===== config.mk =====
export PLATFORM = asap7
export DESIGN_NAME = hs_stream_src
export DESIGN_NICKNAME = d
export VERILOG_FILES = /design/src/rtl/hs_pkg.sv /design/src/rtl/hs_src_mem.sv /design/src/rtl/hs_stream_src.sv
export SDC_FILE = /design/constraint.sdc
export NUM_CORES = 1
export LEC_CHECK = 0
export ABC_CLOCK_PERIOD_IN_PS = 1065
export BUFFER_PORTS_ARGS = -buffer_cell BUFx2_ASAP7_75t_R
export CORE_AREA = 2.5 2.5 28.5 15.8
export CORNER = WC
export DETAILED_ROUTE_END_ITERATION = 7
export DIE_AREA = 0 0 31 18.3
export PLACE_DENSITY_LB_ADDON = 0.25
export SKIP_LAST_GASP = 1
export SLEW_MARGIN = 10
export SYNTH_ARGS = -nofsm -noshare
export SYNTH_HDL_FRONTEND = slang
export SYNTH_SLANG_ARGS = --single-unit

===== constraint.sdc =====
# times in ps, capacitances in fF
create_clock -name clk -period 1065 [get_ports clk]
set_input_delay 106.5 -clock clk [delete_from_list [all_inputs] [get_ports clk]]
set_output_delay 106.5 -clock clk [all_outputs]
set_load 2 [all_outputs]

===== src/rtl/hs_pkg.sv =====
`default_nettype none
// ============================================================================
// Module  : hs_pkg
// Purpose : Shared definitions for the valid/ready stream source and the
//           sinks/checkers that sit next to it in the lab pipeline.
//           - FSM state encodings ST_IDLE / ST_RUN / ST_DRAIN
//           - clamp_len(): limits a requested beat count to the buffer depth
// Ports   : none (package)
// Revision: 1.0  initial release
// ============================================================================
package hs_pkg;

  localparam int STATE_W = 2;

  // IDLE : waiting for a start command
  // RUN  : launching beats from the buffer
  // DRAIN: no more beats will be launched; waiting for the pending beat to fire
  localparam logic [STATE_W-1:0] ST_IDLE  = 2'd0;
  localparam logic [STATE_W-1:0] ST_RUN   = 2'd1;
  localparam logic [STATE_W-1:0] ST_DRAIN = 2'd2;

  // A pass can never be longer than the buffer, so oversize requests are
  // clipped to the depth rather than wrapping the index past the last word.
  function automatic int unsigned clamp_len(input int unsigned len,
                                            input int unsigned depth);
    return (len > depth) ? depth : len;
  endfunction

endpackage
`default_nettype wire


===== src/rtl/hs_src_mem.sv =====
`default_nettype none
// ============================================================================
// Module  : hs_src_mem
// Purpose : DEPTH x DATA_WIDTH word buffer for the stream source.
//           One synchronous write port, one asynchronous read port.
//           A read of the address being written in the same cycle returns
//           the old word (the write only lands on the clock edge).
//           Contents are not reset.
// Ports   : clk      in  1           write clock
//           wr_en    in  1           write strobe
//           wr_addr  in  ADDR_WIDTH  write address
//           wr_data  in  DATA_WIDTH  write data
//           rd_addr  in  ADDR_WIDTH  read address
//           rd_data  out DATA_WIDTH  read data (combinational)
// Revision: 1.0  initial release
// ============================================================================
module hs_src_mem
  import hs_pkg::*;
#(
  parameter int DATA_WIDTH = 8,
  parameter int DEPTH      = 16,
  parameter int ADDR_WIDTH = $clog2(DEPTH)
) (
  input  logic                  clk,
  input  logic                  wr_en,
  input  logic [ADDR_WIDTH-1:0] wr_addr,
  input  logic [DATA_WIDTH-1:0] wr_data,
  input  logic [ADDR_WIDTH-1:0] rd_addr,
  output logic [DATA_WIDTH-1:0] rd_data
);

  logic [DATA_WIDTH-1:0] mem_q [DEPTH];

  always_ff @(posedge clk) begin
    if (wr_en) begin
      mem_q[wr_addr] <= wr_data;
    end
  end

  assign rd_data = mem_q[rd_addr];

endmodule
`default_nettype wire


===== src/rtl/hs_stream_src.sv =====
`default_nettype none
// ============================================================================
// Module  : hs_stream_src
// Purpose : Parametrised valid/ready stream source. Streams a programmable
//           number of words from a loadable buffer, one-shot or looping,
//           with a LAST marker on the final beat of each pass. The output
//           is a registered master: once valid rises, valid/data/last hold
//           until the beat fires.
// Config  : HS_STREAM_SRC_THROTTLE_EN - adds input valid_gate; a new beat is
//           only launched while valid_gate=1 (a pending beat is never
//           withdrawn). Undefined: beats launch whenever possible.
// Ports   : clk        in  1            clock (posedge)
//           rst_n      in  1            asynchronous active-low reset
//           wr_en      in  1            buffer write strobe
//           wr_addr    in  ADDR_WIDTH   buffer write address
//           wr_data    in  DATA_WIDTH   buffer write data
//           start      in  1            start pulse (IDLE only)
//           len        in  ADDR_WIDTH+1 beats per pass (sampled with start)
//           loop       in  1            wrap to word 0 after last beat
//           abort      in  1            stop at the next beat boundary
//           ready      in  1            downstream ready
//           valid_gate in  1            launch enable (throttle build only)
//           valid      out 1            beat valid
//           data       out DATA_WIDTH   beat payload
//           last       out 1            final beat of the pass
//           busy       out 1            state != IDLE
//           done       out 1            one-cycle end-of-stream pulse
// Revision: 1.0  initial release
// ============================================================================
module hs_stream_src
  import hs_pkg::*;
#(
  parameter int DATA_WIDTH = 8,
  parameter int DEPTH      = 16,
  parameter int ADDR_WIDTH = $clog2(DEPTH)
) (
  input  logic                  clk,
  input  logic                  rst_n,
  input  logic                  wr_en,
  input  logic [ADDR_WIDTH-1:0] wr_addr,
  input  logic [DATA_WIDTH-1:0] wr_data,
  input  logic                  start,
  input  logic [ADDR_WIDTH:0]   len,
  input  logic                  loop,
  input  logic                  abort,
  input  logic                  ready,
`ifdef HS_STREAM_SRC_THROTTLE_EN
  input  logic                  valid_gate,
`endif
  output logic                  valid,
  output logic [DATA_WIDTH-1:0] data,
  output logic                  last,
  output logic                  busy,
  output logic                  done
);

  localparam int LEN_W = ADDR_WIDTH + 1;

  // --------------------------------------------------------------------------
  // State
  // --------------------------------------------------------------------------
  logic [STATE_W-1:0]    state_d, state_q;
  logic [LEN_W-1:0]      len_d,   len_q;
  logic                  loop_d,  loop_q;
  logic [ADDR_WIDTH-1:0] idx_d,   idx_q;
  logic                  valid_d, valid_q;
  logic [DATA_WIDTH-1:0] data_d,  data_q;
  logic                  last_d,  last_q;
  logic                  done_d,  done_q;

  // --------------------------------------------------------------------------
  // Combinational helpers
  // --------------------------------------------------------------------------
  logic                  w_fire;
  logic                  w_gate;
  logic [LEN_W-1:0]      w_len_clamped;
  logic [ADDR_WIDTH-1:0] w_idx_sel;
  logic [LEN_W-1:0]      w_len_sel;
  logic                  w_loop_sel;
  logic                  w_beat_last;
  logic                  w_load;
  logic [DATA_WIDTH-1:0] w_rd_data;

  assign w_fire = valid_q & ready;

`ifdef HS_STREAM_SRC_THROTTLE_EN
  assign w_gate = valid_gate;
`else
  assign w_gate = 1'b1;
`endif

  // --------------------------------------------------------------------------
  // Buffer
  // --------------------------------------------------------------------------
  hs_src_mem #(
    .DATA_WIDTH (DATA_WIDTH),
    .DEPTH      (DEPTH),
    .ADDR_WIDTH (ADDR_WIDTH)
  ) u_mem (
    .clk     (clk),
    .wr_en   (wr_en),
    .wr_addr (wr_addr),
    .wr_data (wr_data),
    .rd_addr (w_idx_sel),
    .rd_data (w_rd_data)
  );

  // --------------------------------------------------------------------------
  // Load source selection. In IDLE the first beat is launched straight from
  // the incoming command so valid rises the cycle after start; afterwards the
  // registered pass parameters are used. Kept apart from the next-state block
  // so the buffer read path does not form a loop through one process.
  // --------------------------------------------------------------------------
  always_comb begin
    w_len_clamped = LEN_W'(clamp_len(32'(len), DEPTH));
    if (state_q == ST_IDLE) begin
      w_idx_sel  = '0;
      w_len_sel  = w_len_clamped;
      w_loop_sel = loop;
    end else begin
      w_idx_sel  = idx_q;
      w_len_sel  = len_q;
      w_loop_sel = loop_q;
    end
    w_beat_last = ({1'b0, w_idx_sel} == (w_len_sel - LEN_W'(1)));
  end

  // --------------------------------------------------------------------------
  // Next-state logic
  // --------------------------------------------------------------------------
  always_comb begin
    state_d = state_q;
    len_d   = len_q;
    loop_d  = loop_q;
    idx_d   = idx_q;
    valid_d = valid_q;
    data_d  = data_q;
    last_d  = last_q;
    done_d  = 1'b0;
    w_load  = 1'b0;

    case (state_q)
      ST_IDLE: begin
        // Zero-length start is ignored; abort has no meaning here.
        if (start && (len != '0)) begin
          state_d = ST_RUN;
          len_d   = w_len_clamped;
          loop_d  = loop;
          idx_d   = '0;
          w_load  = w_gate;
        end
      end

      ST_RUN: begin
        if (abort) begin
          if (!valid_q || w_fire) begin
            // Nothing pending (or it completes now): finish immediately.
            valid_d = 1'b0;
            last_d  = 1'b0;
            done_d  = 1'b1;
            idx_d   = '0;
            state_d = ST_IDLE;
          end else begin
            // Abort is a pulse; remember it by parking in DRAIN until the
            // pending beat is accepted.
            state_d = ST_DRAIN;
          end
        end else if (!valid_q || w_fire) begin
          if (w_gate) begin
            w_load = 1'b1;
          end else begin
            valid_d = 1'b0;
            last_d  = 1'b0;
          end
        end
      end

      ST_DRAIN: begin
        if (w_fire) begin
          valid_d = 1'b0;
          last_d  = 1'b0;
          done_d  = 1'b1;
          idx_d   = '0;
          state_d = ST_IDLE;
        end
      end

      default: begin
        valid_d = 1'b0;
        last_d  = 1'b0;
        idx_d   = '0;
        state_d = ST_IDLE;
      end
    endcase

    // Launch a beat into the output register. The index wraps at the pass
    // length; a one-shot pass stops launching after its final word.
    if (w_load) begin
      valid_d = 1'b1;
      data_d  = w_rd_data;
      last_d  = w_beat_last;
      if (w_beat_last) begin
        idx_d = '0;
        if (!w_loop_sel) begin
          state_d = ST_DRAIN;
        end
      end else begin
        idx_d = w_idx_sel + ADDR_WIDTH'(1);
      end
    end
  end

  // --------------------------------------------------------------------------
  // Registers
  // --------------------------------------------------------------------------
  always_ff @(posedge clk or negedge rst_n) begin
    if (!rst_n) begin
      state_q <= ST_IDLE;
      len_q   <= '0;
      loop_q  <= 1'b0;
      idx_q   <= '0;
      valid_q <= 1'b0;
      data_q  <= '0;
      last_q  <= 1'b0;
      done_q  <= 1'b0;
    end else begin
      state_q <= state_d;
      len_q   <= len_d;
      loop_q  <= loop_d;
      idx_q   <= idx_d;
      valid_q <= valid_d;
      data_q  <= data_d;
      last_q  <= last_d;
      done_q  <= done_d;
    end
  end

  // --------------------------------------------------------------------------
  // Outputs
  // --------------------------------------------------------------------------
  assign valid = valid_q;
  assign data  = data_q;
  assign last  = last_q;
  assign busy  = (state_q != ST_IDLE);
  assign done  = done_q;

endmodule
`default_nettype wire

==> run_results.csv <==
group,metric,value,unit
cells_and_area,area_growth,10.5,%
synthesis,synth_seq_cells,151,
setup_path,cp_cell_sequence,"AND2x4 > INVx4 > AND2x2 > AND3x1 > AOI22x1 > AOI221x1 > AO221x1",
clocking,numClockSinks,151,
cells_and_area,layout-drive-gt1-share,23.4,%
global_routing,grt_pass1_vias,6053,
synthesis,synth_flop_cell,"DFFHQNx1",
synthesis,yosysSeqAreaShare,45.8,%
die,die_x,31,µm
cells_and_area,n_antenna_cell,0,
power_and_ir_drop,combinationalPowerShare,30.8,%
detailed_routing,first_pass_iters,4,
synthesis,synth_area,100,µm²
placement,dp_hpwl,1590,µm
sta,whs,20.6,ps
detailed_routing,wl_m2,1030,µm
die,initial_utilization,29.9,%
power_and_ir_drop,switching_share,30.7,%
clocking,cts_tree,"done",
sta,setup_violations,0,
sta,max_freq,1.54,GHz
setup_path,critical_path_buf_inv_count,1,
setup_path,cp.required,1149,ps
sta,fin_ws,416,ps
placement,routabilityCongestion,0.556,
die,io_pins,36,
sta,rsz0062_at_grt,"no",
synthesis,synth_cell_types,34,
detailed_routing,wl_per_cell,2.73,µm
detailed_routing,wl_m4,155,µm
power_and_ir_drop,intPower,386,µW
sta,drv_slew,0,
setup_path,critPathLaunchType,"flop",
detailed_routing,route.m3.wl,1150,µm
global_routing,grt-ovfl-total,0,
global_routing,grt_max_degree,39,
detailed_routing,highest_layer,"M5",
cells_and_area,final_common_cell,"DFFHQNx1",
setup_path,path_delay_family,"simple AND/OR/NAND/NOR gates",
clocking,root_buffer,"BUFx8",
global_routing,grt_pass1_wl,3570,µm
synthesis,yosys_warnings,1,
sta,fin_crit_sh,61.0,%
detailed_routing,postRouteWirelength,2410,µm
power_and_ir_drop,seq_power_share,38.2,%
power_and_ir_drop,p_per_area,5040,nW/µm²
clocking,clk_pin_slew,18,ps
setup_path,cp.arrival,733,ps
synthesis,async_reset_ff_share,15.2,%
power_and_ir_drop,p_switching,172,µW
placement,dpl_cell_area,103,µm²
die,num_rows,48,
outcome,status,"finished, final reports clean",
clocking,clock_latency,115,ps
synthesis,yosysTopAreaCell,"DFFHQNx1",
synthesis,synth.top_cell.area_share,37.2,%
setup_path,path_max_fanout,38,
detailed_routing,drt_iter0_drc,129,
synthesis,syn_inst,731,
placement,place.port_buffers,35,
power_and_ir_drop,p_clk_share,31.0,%
setup_path,cpPeakStageDelay,142,ps
global_routing,grt_util_all_layers,5.03,%
detailed_routing,drc,0,
setup_path,critPathSlowestCell,"DFFASRHQNx1",
placement,pre_cts_ws,420,ps
die,core-area,336,µm²
clocking,holdBufCountCts,0,
cells_and_area,most-common-layout-cells,"DFFHQNx1 (128), OA21x2 (80), AO21x1 (78)",
clocking,postCtsSetupRepairBufs,0,
clocking,cts_buffers,17,
clocking,cts.repair.resized,0,
sta,period_needed,650,ps
cells_and_area,nets,774,
sta,slew_headroom,21.2,%
synthesis,synth.avg_cell_area,0.137,µm²
sta,hold_viol_final,0,
sta,finalSetupTns,0,ps
cells_and_area,num-fill-cells,1538,
cells_and_area,final_cell_area,111,µm²
detailed_routing,vias,7035,
die,fp.dieH,18.3,µm
sta,worst_pin_slew,252,ps
detailed_routing,avgViaCountPerCell,7.97,
die,dieArea,567,µm²
hold_path,min_path_type,"input port to asynchronous set/reset pin",
clocking,htree_num_levels,4,
synthesis,netlist_top_cells_area,"DFFHQNx1 (37%), DFFASRHQNx1 (8.7%), OA21x2 (8.1%), AO21x1 (6.8%), NAND2x1 (6.6%)",
clocking,clock_path_buffers,2,
sta,finClkSkew,8.64,ps
detailed_routing,postRouteAntennaNets,0,
flow_run,cap_violations,0,
power_and_ir_drop,irDropWorstVdd,1540,µV
setup_path,cp-end-kind,"flop",
setup_path,crit_type,"flop to flop",
power_and_ir_drop,leakage,1200,nW
state kept, by name (all words and copies together), names as in the netlist:
name	count
state_q	2
data	8
valid	1
loop_q	1
done	1
idx_q	4
len_q	5
u_mem.mem_q	128
last	1
cells by family after synthesis:
group | after synthesis | share of synthesized area, %
AND/OR/NAND/NOR | 218 | 19.3
XOR/XNOR | 3 | 0.479
other | 1 | 0.0436
flip-flops | 151 | 45.8
buffers and inverters | 98 | 6.36
AO/OA/AOI/OAI | 260 | 27.9
cells in the mapped netlist, drive strengths merged (2+ instances only):
| cell type | instances |
|---|---|
| AO221 | 27 |
| OAI21 | 7 |
| AND3 | 8 |
| AO32 | 48 |
| DFFASRHQN | 23 |
| AND2 | 17 |
| OR2 | 2 |
| NOR2 | 74 |
| OR4 | 5 |
| AOI21 | 12 |
| BUF | 61 |
| OA21 | 80 |
| AND4 | 4 |
| DFFHQN | 128 |
| AO21 | 78 |
| INV | 37 |
| OR5 | 2 |
| NAND2 | 76 |
| OR3 | 27 |
| AND5 | 3 |
| OA211 | 3 |
| XOR2 | 2 |
final cells by class:
class / instances / area (µm²) / area share [%]
tie cells: 23 / 1.01 / 0.907
multi-input cells: 481 / 48.0 / 43.2
inverters: 37 / 1.66 / 1.50
clock inverters: 5 / 0.729 / 0.657
well taps: 121 / 3.53 / 3.18
clock buffers: 26 / 7.17 / 6.47
repair buffers: 39 / 2.84 / 2.56
flip-flops and latches: 151 / 46.0 / 41.5
power groups by stage:
stage / combinational (mW) / clock [mW] / sequential (mW)
6_report: 0.172 / 0.174 / 0.213
5_1_grt: 0.181 / 0.180 / 0.216
4_1_cts: 0.173 / 0.175 / 0.214
3_5_place_dp: 0.172 / 0 / 0.217
3_3_place_gp: 0.171 / 0 / 0.217
2_1_floorplan: 0.155 / 0 / 0.210
path summary, 6_finish.rpt:
check / from / endpoint / slack [ps] / cells after the start
setup / recovery: state_q[1] / state_q[1] / 416 / 7
hold / removal: rst_n / len_q[1] / 21 / 1
setup reg to reg: state_q[1] / state_q[1] / 416 / 7
hold reg to reg: u_mem.mem_q[8][1] / u_mem.mem_q[8][1] / 97 / 2
max in group asynchronous: rst_n / data[0] / 994 / 1
min in group clk: loop / loop_q / 30 / 2
per-layer routing:
metal  GRT usage, %  up-vias
M6                0        0
M1                -     2606
M7                0        -
M4             1.41       59
M3             9.73      360
M5             1.44        0
M2             11.8     4010
stage by stage:
step / std cells / util, % / power (mW)
5_1_grt: 883 / 33.0 / 0.577
3_3_place_gp: 852 / 30.7 / 0.388
4_1_cts: 883 / 33.0 / 0.561
3_5_place_dp: 852 / 30.7 / 0.389
6_report: 883 / 33.0 / 0.559
2_1_floorplan: 753 / - / 0.366
Note: power is estimated with default switching activity, not from simulation.
